$ cat src/rtl/alu16_pkg.sv
// Shared opcodes and width for the alu16 execution unit.
// Optional flag outputs Z/V are enabled with macro ALU16_FLAGS_EN.
package alu16_pkg;

   localparam int ALU16_WIDTH = 16;

   localparam logic [2:0] OP_ADD = 3'b000;
   localparam logic [2:0] OP_SUB = 3'b001;
   localparam logic [2:0] OP_AND = 3'b010;
   localparam logic [2:0] OP_OR  = 3'b011;
   localparam logic [2:0] OP_XOR = 3'b100;
   localparam logic [2:0] OP_NOT = 3'b101;
   localparam logic [2:0] OP_SHL = 3'b110;
   localparam logic [2:0] OP_SHR = 3'b111;

endpackage

$ cat src/rtl/alu16_addsub.sv
// Combinational adder/subtractor shared by ADD and SUB.
// Subtraction adds ~b and ~c_in, so the raw carry is an inverted borrow.
module alu16_addsub #(
   parameter int WIDTH = 16
) (
   input  logic [WIDTH-1:0] a,
   input  logic [WIDTH-1:0] b,
   input  logic             c_in,
   input  logic             sub,
   output logic [WIDTH-1:0] sum,
   output logic             c_out
);

   logic [WIDTH-1:0] b_op;
   logic             c_op;
   logic [WIDTH:0]   full;

   assign b_op = sub ? ~b : b;
   assign c_op = sub ? ~c_in : c_in;
   assign full = {1'b0, a} + {1'b0, b_op} + {{WIDTH{1'b0}}, c_op};

   assign sum   = full[WIDTH-1:0];
   assign c_out = full[WIDTH] ^ sub;

endmodule

$ cat src/rtl/alu16.sv
// 8-operation ALU with 1-cycle registered result and carry.
// Define ALU16_FLAGS_EN to add registered zero (Z) and overflow (V) outputs.
module alu16
   import alu16_pkg::*;
#(
   parameter int WIDTH = ALU16_WIDTH
) (
   input  logic             clk,
   input  logic             rst,
   input  logic [2:0]       Mode,
   input  logic [WIDTH-1:0] A,
   input  logic [WIDTH-1:0] B,
   input  logic             C_in,
   output logic [WIDTH-1:0] X,
`ifdef ALU16_FLAGS_EN
   output logic             Z,
   output logic             V,
`endif
   output logic             C_out
);

   logic             is_sub;
   logic [WIDTH-1:0] as_sum;
   logic             as_c;
   logic [WIDTH-1:0] x_nxt;
   logic             c_nxt;

   assign is_sub = (Mode == OP_SUB);

   alu16_addsub #(
      .WIDTH (WIDTH)
   ) u_addsub (
      .a     (A),
      .b     (B),
      .c_in  (C_in),
      .sub   (is_sub),
      .sum   (as_sum),
      .c_out (as_c)
   );

   always_comb begin
      x_nxt = '0;
      c_nxt = 1'b0;
      unique case (Mode)
         OP_ADD, OP_SUB: begin
            x_nxt = as_sum;
            c_nxt = as_c;
         end
         OP_AND: x_nxt = A & B;
         OP_OR:  x_nxt = A | B;
         OP_XOR: x_nxt = A ^ B;
         OP_NOT: x_nxt = ~A;
         OP_SHL: begin
            x_nxt = {A[WIDTH-2:0], C_in};
            c_nxt = A[WIDTH-1];
         end
         OP_SHR: begin
            x_nxt = {C_in, A[WIDTH-1:1]};
            c_nxt = A[0];
         end
         default: begin
            x_nxt = '0;
            c_nxt = 1'b0;
         end
      endcase
   end

   always_ff @(posedge clk) begin
      if (rst) begin
         X     <= '0;
         C_out <= 1'b0;
      end else begin
         X     <= x_nxt;
         C_out <= c_nxt;
      end
   end

`ifdef ALU16_FLAGS_EN
   logic b_sgn;
   logic v_nxt;

   // SUB overflow uses the sign of the inverted B actually fed to the adder
   assign b_sgn = is_sub ? ~B[WIDTH-1] : B[WIDTH-1];
   assign v_nxt = ((Mode == OP_ADD) || is_sub)
                  && (A[WIDTH-1] == b_sgn)
                  && (as_sum[WIDTH-1] != A[WIDTH-1]);

   always_ff @(posedge clk) begin
      if (rst) begin
         Z <= 1'b0;
         V <= 1'b0;
      end else begin
         Z <= (x_nxt == '0);
         V <= v_nxt;
      end
   end
`endif

endmodule

$ cat config.mk
export PLATFORM = ihp-sg13g2
export DESIGN_NAME = alu16
export DESIGN_NICKNAME = d
export VERILOG_FILES = /design/src/rtl/alu16_pkg.sv /design/src/rtl/alu16_addsub.sv /design/src/rtl/alu16.sv
export SDC_FILE = /design/constraint.sdc
export NUM_CORES = 1
export LEC_CHECK = 0
export BUFFER_PORTS_ARGS = -buffer_cell sg13g2_buf_2
export CAP_MARGIN = 20
export CORE_AREA = 18 18 122 125
export CTS_CLUSTER_DIAMETER = 150
export DETAILED_ROUTE_END_ITERATION = 6
export DIE_AREA = 0 0 140 143
export GPL_TIMING_DRIVEN = 1
export PLACE_DENSITY = 0.79
export SLEW_MARGIN = 10
export SYNTH_ARGS = -nofsm -noshare
export SYNTH_HDL_FRONTEND = slang
export SYNTH_SLANG_ARGS = --single-unit
$ cat constraint.sdc
create_clock -name clk -period 3.3 [get_ports clk]
set_clock_uncertainty 0.15 [all_clocks]
set_input_delay 0.66 -clock clk [delete_from_list [all_inputs] [get_ports clk]]
set_output_delay 0.66 -clock clk [all_outputs]
set_load 0.05 [all_outputs]
* Yosys cells after proc, flatten, opt, wreduce, memory -nomap -nowiden
Cells that the tools add are included.
Word-level totals: output and inout port bits 17, logic and storage cells 24, register bits after elaboration 17, input port bits 38
Cells by class: equal/unequal tests 7, $add $sub $neg 2, bitwise operators 7, mux-type cells 4, reduce and logical (&&, ||, !) cells 2
Operator list (number):
- $pmux W16 S7 | 1
- $not A16 Y16 | 2
- $add A16 B16 Y17 | 1
- $add A17 B1 Y17 | 1
- $and A16 B16 Y16 | 1
- $mux W16 | 1
- $or A16 B16 Y16 | 1
- $xor A16 B16 Y16 | 1
- $eq A3 B3 Y1 const B | 4
- $eq A3 B2 Y1 const B | 2
- $eq A3 B1 Y1 const B | 1
- $logic_not A3 Y1 | 1
- $pmux W1 S3 | 1
- $reduce_or A2 Y1 | 1
- $mux W1 | 1
- $not A1 Y1 | 1
- $xor A1 B1 Y1 | 1

* Logic depth before layout (Yosys ltp)
Gate-level depths: netlist (run 1).
depth in word-level cells 6, gate-level depth with buffers 15, mapped depth without buffers 13

* Modules after synthesis
A second synthesis (run 1) with hierarchy kept.
Second synthesis, totals: cells, all modules 452, area total of the unflattened synthesis 5247.8 um^2
By module, submodules not included:
- alu16 | area an instance 2793.7 um^2, instances 1, sequential area each 832.8 um^2, cells each 214
- alu16_addsub | area an instance 2454.2 um^2, instances 1, sequential area each 0.0 um^2, cells each 238

* Worst setup path after synthesis (run 1)
Ideal clock, no wire load.
path type input-to-reg, from in C_in, to reg X[13], data arrival time 2679 ps, library setup time 136 ps, path slack 335 ps, stages on the path 15, data required time 3014 ps, buffers on the path 2, cell sequence buf_8 nor2b_2 o21ai_1 a221oi_1 a221oi_1 or4_1 a22oi_1 a21o_1 buf_4 nand3_1 a221oi_1 o21ai_1 a221oi_1 a221oi_1 nor4_2
Between the ends: word-level cells in the longest chain between the ends 4
RTL lines:
- start: declaration | line alu16.sv:13 | input logic C_in,
- $not A1 Y1 | line alu16_addsub.sv:19 | assign c_op = sub ? ~c_in : c_in;
- $mux W1 (*) | line alu16_addsub.sv:19
- $add A17 B1 Y17 (*) | line alu16_addsub.sv:20 | assign full = {1'b0, a} + {1'b0, b_op} + {{WIDTH{1'b0}}, c_op};
- $pmux W16 S7 (*) | line alu16.sv:44 | unique case (Mode)
- end signal: assignment | line alu16.sv:73 | X <= x_nxt;
- end: declaration | line alu16.sv:14 | output logic [WIDTH-1:0] X,
Every way passes the cells marked *; elsewhere a longest branch is shown, timed or not. A chain may end at the register's enable or synchronous reset.

* Worst setup path after layout (run 1)
from in Mode[0], to reg X[13]
Between the ends: word-level cells in the longest chain between the ends 5, elaborated cells between the ends (all ways) 14
RTL lines:
- start: declaration | line alu16.sv:10 | input logic [2:0] Mode,
- $eq A3 B1 Y1 | line alu16.sv:28, alu16.sv:44
- $mux W16 | line alu16_addsub.sv:18 | assign b_op = sub ? ~b : b;
- $add A16 B16 Y17 | line alu16_addsub.sv:20
- $add A17 B1 Y17 | line alu16_addsub.sv:20
- $pmux W16 S7 (*) | line alu16.sv:44
Marked as above.

==> results of run 1 <==
## critical path, stage by stage
cell and delay (ns):
buf_2 0.09, nor2b_2 0.17, a21oi_1 0.09, a221oi_1 0.10, buf_2 0.13, a221oi_1 0.13
or3_1 0.23, a22oi_1 0.20, a21o_1 0.22, nand4_1 0.18, a221oi_1 0.18, o21ai_1 0.17
a221oi_1 0.21, buf_1 0.12, and4_1 0.17, nor4_2 0.04
## logic make-up (layout without fill, tap and decap cells)
family                 Yosys count  count (layout)  synth area share (%)
multiplexers                     4               4                  1.92
AND/OR/NAND/NOR                215             215                  30.8
flip-flops                      17              17                  14.2
AO/OA/AOI/OAI                  186             186                  32.4
buffers and inverters           85             176                  11.4
other                            1              17                 0.124
XOR/XNOR                        37              37                  9.17
## timing repair
item	in CTS	in global routing
setup endpoints to repair	0	5
resized for setup	0	3
setup buffers	0	23
## stage by stage
step | util, % | std cells | hold WS (ns) | cell area [sq um] | worst slack, ns
after floorplan | - | 561 | 0.712 | 5980 | 0.335
after global placement | 58.4 | 621 | 0.663 | 6410 | 0.0628
after detailed placement | 58.4 | 621 | 0.671 | 6410 | -0.160
after CTS | 59.3 | 629 | 0.487 | 6500 | 0.0325
after global routing | 61.0 | 652 | 0.490 | 6690 | -0.0671
final | 61.0 | 652 | 0.494 | 6690 | 0.110
## final cells by class
type	count	area share, %
multi-input cells	442	65.2
clock buffers	5	1.08
repair buffers	142	17.0
flip-flops and latches	17	12.4
tie cells	17	1.84
inverters	26	2.12
clock inverters	3	0.244
## registers in the layout, summed over array words and instances, names as in the netlist
signal / flops
C_out: 1
X: 16
## metal layers
layer,wire length [um],GRT usage [%],vias up
Metal1,-,-,2097
Metal2,7130,26.4,1879
Metal3,5980,13.1,225
Metal4,1200,0.241,0
Metal5,0,0,-
## power breakdown
| part | total [W] | internal, W | switching [W] |
|---|---|---|---|
| Clock | 0.000104 | 0.0000582 | 0.0000451 |
| Sequential | 0.000305 | 0.000302 | 0.00000267 |
| Combinational | 0.000369 | 0.000140 | 0.000229 |
## final timing paths
kind	start	to	cells past startpoint
worst max-delay path	Mode[0]	X[13]	16
worst min-delay path	rst	X[13]	2
## layout by cell type (no fill, tap or decap)
cell / count
nor4_1: 2
xnor2_1: 33
nor3_1: 14
mux4_1: 2
xor2_1: 4
and2_1: 9
nor2_1: 59
inv_1: 29
buf_4: 6
a21oi_1: 51
nor3_2: 1
nand3_1: 13
a22oi_1: 24
and4_1: 1
nand2b_1: 15
and3_1: 3
mux2_1: 2
nand2_1: 59
nor2b_1: 20
nand4_1: 6
buf_1: 85
dfrbpq_1: 17
or3_1: 2
nor4_2: 1
tiehi: 17
buf_2: 56
or4_1: 2
or2_1: 4
a21o_1: 13
a221oi_1: 22
nor2b_2: 2
nand2_2: 2
o21ai_1: 76
==> metrics.sh, run 1 <==
CLOCK-ROOT-BUFFER='buf_4'
CLK_PIN_SLEW_NS=0.04
CLOCK-SINKS=17
NUM_TAP_CELLS=0
VIA_COUNT_OF_THE_FIRST_GLOBAL_ROUTING_PASS=3676
POSTSYNTHREGISTERBITS=17
ROUTE.VIAS.TOTAL=4201
DRT_ITER0_DRC=393
FLOORPLAN.ROWS=28
SYNTH_TOP_FLOP_CELL='dfrbpq_1'
DRV_FANOUT=0
DRV_SLEW=0
REGISTER_AREA_SQ_UM=833
CTS-ROOT-TO-SINK-BUFFERS=2
YOSYSWARNINGCOUNT=1
WL_PER_CELL_UM=22.0
ACHIEVABLE-FREQUENCY_MHz=313
SLEW-LIMIT-HEADROOM_PCT=85.0
GRT_USAGE_PCT=9.46
PLACE_CONGESTION=0.505
FINAL_NET_COUNT=689
HPWLAFTERDP_UM=11400
DIEHEIGHT_UM=143
IO_PINS=55
VIASPERCELL=6.44
SYNTH.DISTINCT_CELLS=33
END_KIND='flop'
CRITICAL_PATH.MAX_FANOUT=7
POWERDENSITY_mW_PER_MM2=116
WORST_EP_REQUIRED_TIME_NS=3.21
FILLCELLCOUNT=642
GRT.OVERFLOW.TOTAL=0
NETLIST_INSTANCES=545
SYNTH_TOP_CELLS_BY_AREA='dfrbpq_1, o21ai_1, xnor2_1'
CORE_AREA_SQ_MM=0.0110
WORST_HOLD_PATH_TYPE='input port to flop'
TIMING_WORST_SLEW_PIN_VALUE_NS=0.375
IR_WORST_VDD_V=0.00195
PERIOD_MINUS_SLACK_NS=3.19
DRT-PASS1-ITER-COUNT=5
GRT_PASS1_WL_UM=22400
AVERAGE_CELL_AREA_AFTER_SYNTHESIS_SQ_UM=10.8
DRV_CAP=0
SYNTH_AREA_SQ_MM=0.00586
GRT_ANTENNA_BEFORE_REPAIR=0
WORSTSETUPSTARTPOINTTYPE='input port'
CHIPWIDTH_UM=140
RUN_STATUS='completed'
P_LEAK_nW=293
ARRIVAL_TIME_WORST_ENDPOINT_NS=3.10
CLOCK_TREE_FROM_TRITONCTS='done'
ANTENNA_CELLS=0
SYNTH_AREA_LEADER_CELL='dfrbpq_1'
PLACEMENT.IO_BUFFERS=54
SYNTH.YOSYS.SEQ_AREA_SHARE_PCT=14.2
WIRELENGTH_UM=14300
HOLD_VIOLATIONS=0
POST-LAYOUT-TOTAL-POWER_W=0.000777
REPORT.FINAL.SETUP_VIOL=0
DRC=0
FLOW.AREA_GROWTH_FROM_SYNTHESIS_PCT=14.1
LAYOUT-DRIVE-GT1-SHARE_PCT=10.4
START_UTIL_PCT=53.4
MULTI_INPUT_COMB_AREA_SQ_MM=0.00436
SYNTH_MOST_COMMON_CELL='o21ai_1'
RESIDUAL_ANTENNA_VIOLATING_NET_COUNT_AFTER_DETAILED_ROUTING=0
NUMCTSBUFFERS=5
CTS-HTREE-LEVELS=2
POSTCTSHOLDBUFS=0
CRITPATHKIND='input port to flop'
TIMING.SETUP.TNS_NS=0
YOSYS-TOP-CELLS-COUNT='o21ai_1, nand2_1, nor2_1'
GRT_START_MAX_NET_PINS=9
FLOORPLAN.DIE_AREA_SQ_MM=0.0200
POST-SYNTH-TOP-AREA-FRACTION_PCT=14.2
FINALCRITPERIODSHARE_PCT=96.7
Note: power is estimated with default switching activity, not from simulation.
==> run 2: changes to the inputs <==
--- a/config.mk
+++ b/config.mk
@@ -5,14 +5,15 @@
 export SDC_FILE = /design/constraint.sdc
 export NUM_CORES = 1
 export LEC_CHECK = 0
+export ABC_AREA = 1
 export BUFFER_PORTS_ARGS = -buffer_cell sg13g2_buf_2
 export CAP_MARGIN = 20
-export CORE_AREA = 18 18 122 125
+export CORE_AREA = 18 18 102 105
 export CTS_CLUSTER_DIAMETER = 150
 export DETAILED_ROUTE_END_ITERATION = 6
-export DIE_AREA = 0 0 140 143
+export DIE_AREA = 0 0 120 123
 export GPL_TIMING_DRIVEN = 1
-export PLACE_DENSITY = 0.79
+export PLACE_DENSITY = 0.83
 export SLEW_MARGIN = 10
 export SYNTH_ARGS = -nofsm -noshare
 export SYNTH_HDL_FRONTEND = slang
==> metrics.sh, run 2 <==
DRV_SLEW=0  # unchanged
FLOORPLAN.ROWS=22  # -21%
NUMCTSBUFFERS=5  # unchanged
SYNTH.DISTINCT_CELLS=23  # -30%
YOSYS-TOP-CELLS-COUNT='inv_1, nor2_1, nand2_1'
HOLD_PATH_DEPTH=2  # unchanged
PLACEMENT.CELL_AREA_SQ_MM=0.00449  # -30%
HOLD_VIOLATIONS=0  # unchanged
WL_PER_CELL_UM=20.9  # -4.7%
IR_WORST_VDD_V=0.00162  # -17%
TIMING.SETUP.TNS_NS=0  # unchanged
CRITPATHKIND='input port to flop'
LAYOUT-DRIVE-GT1-SHARE_PCT=13.9  # +3.5 points
POWERDENSITY_mW_PER_MM2=140  # +21%
POST-SYNTH-TOP-AREA-FRACTION_PCT=21.6  # +7.4 points
RESIDUAL_ANTENNA_VIOLATING_NET_COUNT_AFTER_DETAILED_ROUTING=0  # unchanged
CRITICAL-PATH-TOP-DELAY-FAMILY='simple AND/OR/NAND/NOR gates'
POSTSYNTHREGISTERBITS=17  # unchanged
SYNTH_TOP_FLOP_CELL='dfrbpq_1'
TIMING.CRITICAL_PATH.CELLS='buf_2 > nor2_2 > nand2_1 > buf_1 > xnor2_1 > xnor2_1 > nand2_2 > nand3_1 > nand3_1 > nand2_1 > nand3_1 > nand2_1 > nand3_1 > nand2_1 > nand3_1 > nand2_1 > nand3_1 > nand2_1 > nand3_1 > nand2_1 > nand3_1 > nand2_1 > nor2_1 > nor2b_2'
DIEHEIGHT_UM=123  # -14%
PLACEMENT.IO_BUFFERS=54  # unchanged
CTS_SETUP_BUFFERS=0  # unchanged
DRC=0  # unchanged
FINALCRITPERIODSHARE_PCT=90.7  # -6.0 points
CRITICAL_PATH.MAX_FANOUT=7  # unchanged
PERIOD_MINUS_SLACK_NS=2.99  # -0.197 ns
TIMING.CRITICAL_PATH.SLOWEST_CELL_DELAY_NS=0.22  # about the same
LARGEST_REGISTERS='X (16), C_out (1)'
POSTCTSHOLDBUFS=0  # unchanged
ANTENNA_CELLS=0  # unchanged
NETLIST_INSTANCES=370  # -32%
AVERAGE_CELL_AREA_AFTER_SYNTHESIS_SQ_UM=10.4  # -3.2%
GRT.OVERFLOW.TOTAL=0  # unchanged
START_UTIL_PCT=55.5  # +2.1 points
FINAL_NET_COUNT=490  # -29%
YOSYSWARNINGCOUNT=1  # unchanged
WIRELENGTH_UM=9480  # -34%
CP_SLOWEST_CELL='buf_1'
FLOW.AREA_GROWTH_FROM_SYNTHESIS_PCT=18.8
RUN_STATUS='completed'
WORSTSETUPSTARTPOINTTYPE='input port'
VIASPERCELL=5.94  # -7.8%
WORST_HOLD_STARTPOINT='rst'
HPWLAFTERDP_UM=7720  # -32%
FINISH.INSTANCE_AREA_SQ_MM=0.00458  # -32%
CRITPATHBUFINV=2  # -1
RSZ0062_AT_GRT='false'
GRT_ANTENNA_BEFORE_REPAIR=0  # unchanged
SLEW-LIMIT-HEADROOM_PCT=82.8  # -2.2 points
CHIPWIDTH_UM=120  # -14%
ROUTE.VIAS.TOTAL=2690  # -36%
VIA_COUNT_OF_THE_FIRST_GLOBAL_ROUTING_PASS=2519  # -31%
ARRIVAL_TIME_WORST_ENDPOINT_NS=2.92  # -0.18 ns
MOSTFREQUENTLAYOUTCELL='inv_1'
GRT_PASS1_WL_UM=15000  # -33%
CTS-HTREE-LEVELS=2  # unchanged
PLACE_CONGESTION=0.512  # +1.4%
GRT_START_MAX_NET_PINS=9  # unchanged
REGMOSTFLOPS='X'
SYNTH_MOST_COMMON_CELL='inv_1'
FLOORPLAN.DIE_AREA_SQ_MM=0.0148  # -26%
SYNTH.YOSYS.SEQ_AREA_SHARE_PCT=21.6  # +7.4 points
SYNTH_TOP_CELLS_BY_AREA='dfrbpq_1, nor2_1, nand2_1'
CLOCK-SINKS=17  # unchanged
CLK_PIN_SLEW_NS=0.05  # about the same
DRV_CAP=0  # unchanged
DRT_ITER0_DRC=245  # -38%
CTS-ROOT-TO-SINK-BUFFERS=2  # unchanged
END_KIND='flop'
TIMING_WORST_SLEW_PIN_VALUE_NS=0.431  # +0.0558 ns
SYNTH_AREA_LEADER_CELL='dfrbpq_1'
REPORT.FINAL.SETUP_VIOL=0  # unchanged
WORST_HOLD_PATH_TYPE='input port to flop'
DRV_FANOUT=0  # unchanged
SYNTH_AREA_SQ_MM=0.00385  # -34%
NUM_TAP_CELLS=0  # unchanged
MOSTFREQUENTLAYOUTCELLS='inv_1, nor2_1, buf_2'
MIN_TO='X[6]'
ACHIEVABLE-FREQUENCY_MHz=334  # +6.6%
IO_PINS=55  # unchanged
WORST_EP_REQUIRED_TIME_NS=3.23  # +0.02 ns
CORE_AREA_SQ_MM=0.00695  # -37%
DRT-PASS1-ITER-COUNT=5  # unchanged
FILLCELLCOUNT=406  # -37%
CLOCK-ROOT-BUFFER='buf_4'
GRT_USAGE_PCT=8.87  # -0.58 points
P_LEAK_nW=164  # -44%
CLOCK_TREE_FROM_TRITONCTS='done'
POST_CTS_RESIZED=0  # unchanged
LARGEST_REGISTER_FFS=16  # unchanged
## run 2: cell types whose count changed in the layout (fill, tap and decap cells not counted), moves of 9 or more
cell | previous run | this run
buf_1 | 85 | 14
o21ai_1 | 76 | 36
inv_1 | 29 | 60
a221oi_1 | 22 | 1
a21oi_1 | 51 | 36
xnor2_1 | 33 | 18
nand2b_1 | 15 | 1
nand3_1 | 13 | 26
a21o_1 | 13 | 1
nand2_1 | 59 | 48
nand3b_1 | 0 | 11
and2_1 | 9 | 0
## run 2: power breakdown
| part | switching (W) | total (W) | internal [W] |
|---|---|---|---|
| Combinational | 0.000145 | 0.000223 | 0.0000778 |
| Sequential | 0.00000283 | 0.000304 | 0.000301 |
| Clock | 0.0000571 | 0.000116 | 0.0000585 |
## run 2: per-layer routing
| layer | wire length [um] | GRT usage [%] | vias up |
|---|---|---|---|
| Metal2 | 4630 | 21.8 | 1164 |
| Metal5 | 24 | 0 | - |
| Metal4 | 677 | 0.279 | 4 |
| Metal1 | - | - | 1394 |
| Metal3 | 4150 | 14.2 | 128 |
## run 2: stage by stage
stage	hold slack (ns)	worst slack (ns)	power, W	utilization, %	instances
after detailed placement	0.645	0.169	0.000527	64.6	445
final	0.445	0.307	0.000643	65.9	453
after CTS	0.438	0.371	0.000644	65.9	453
after global routing	0.428	0.0104	0.000679	65.9	453
after global placement	0.641	0.274	0.000521	64.6	445
after floorplan	0.670	0.548	0.000460	-	386
## run 2: area by class of cell
| cell class | instances | area (sq um) | share of cell area, % |
|---|---|---|---|
| multi-input cells | 286 | 2630 | 57.5 |
| flip-flops and latches | 17 | 833 | 18.2 |
| repair buffers | 68 | 591 | 12.9 |
| inverters | 57 | 310 | 6.78 |
| tie cells | 17 | 123 | 2.70 |
| clock buffers | 5 | 72.6 | 1.59 |
| clock inverters | 3 | 16.3 | 0.357 |
## run 2: cells by family (layout without fill, tap and decap cells)
group	count (synthesis)	in the layout	synth area share, %
AO/OA/AOI/OAI	93	93	23.0
flip-flops	17	17	21.6
AND/OR/NAND/NOR	175	175	38.4
buffers and inverters	66	133	9.94
other	1	17	0.188
XOR/XNOR	18	18	6.78
## run 2: worst max path at each step
stage / start / endpoint / cells after the start
floorplan: Mode[1] / C_out / 24
global placement: Mode[2] / C_out / 23
detailed placement: Mode[2] / C_out / 24
CTS: Mode[2] / C_out / 24
global route: Mode[2] / C_out / 24
finish: Mode[2] / C_out / 24
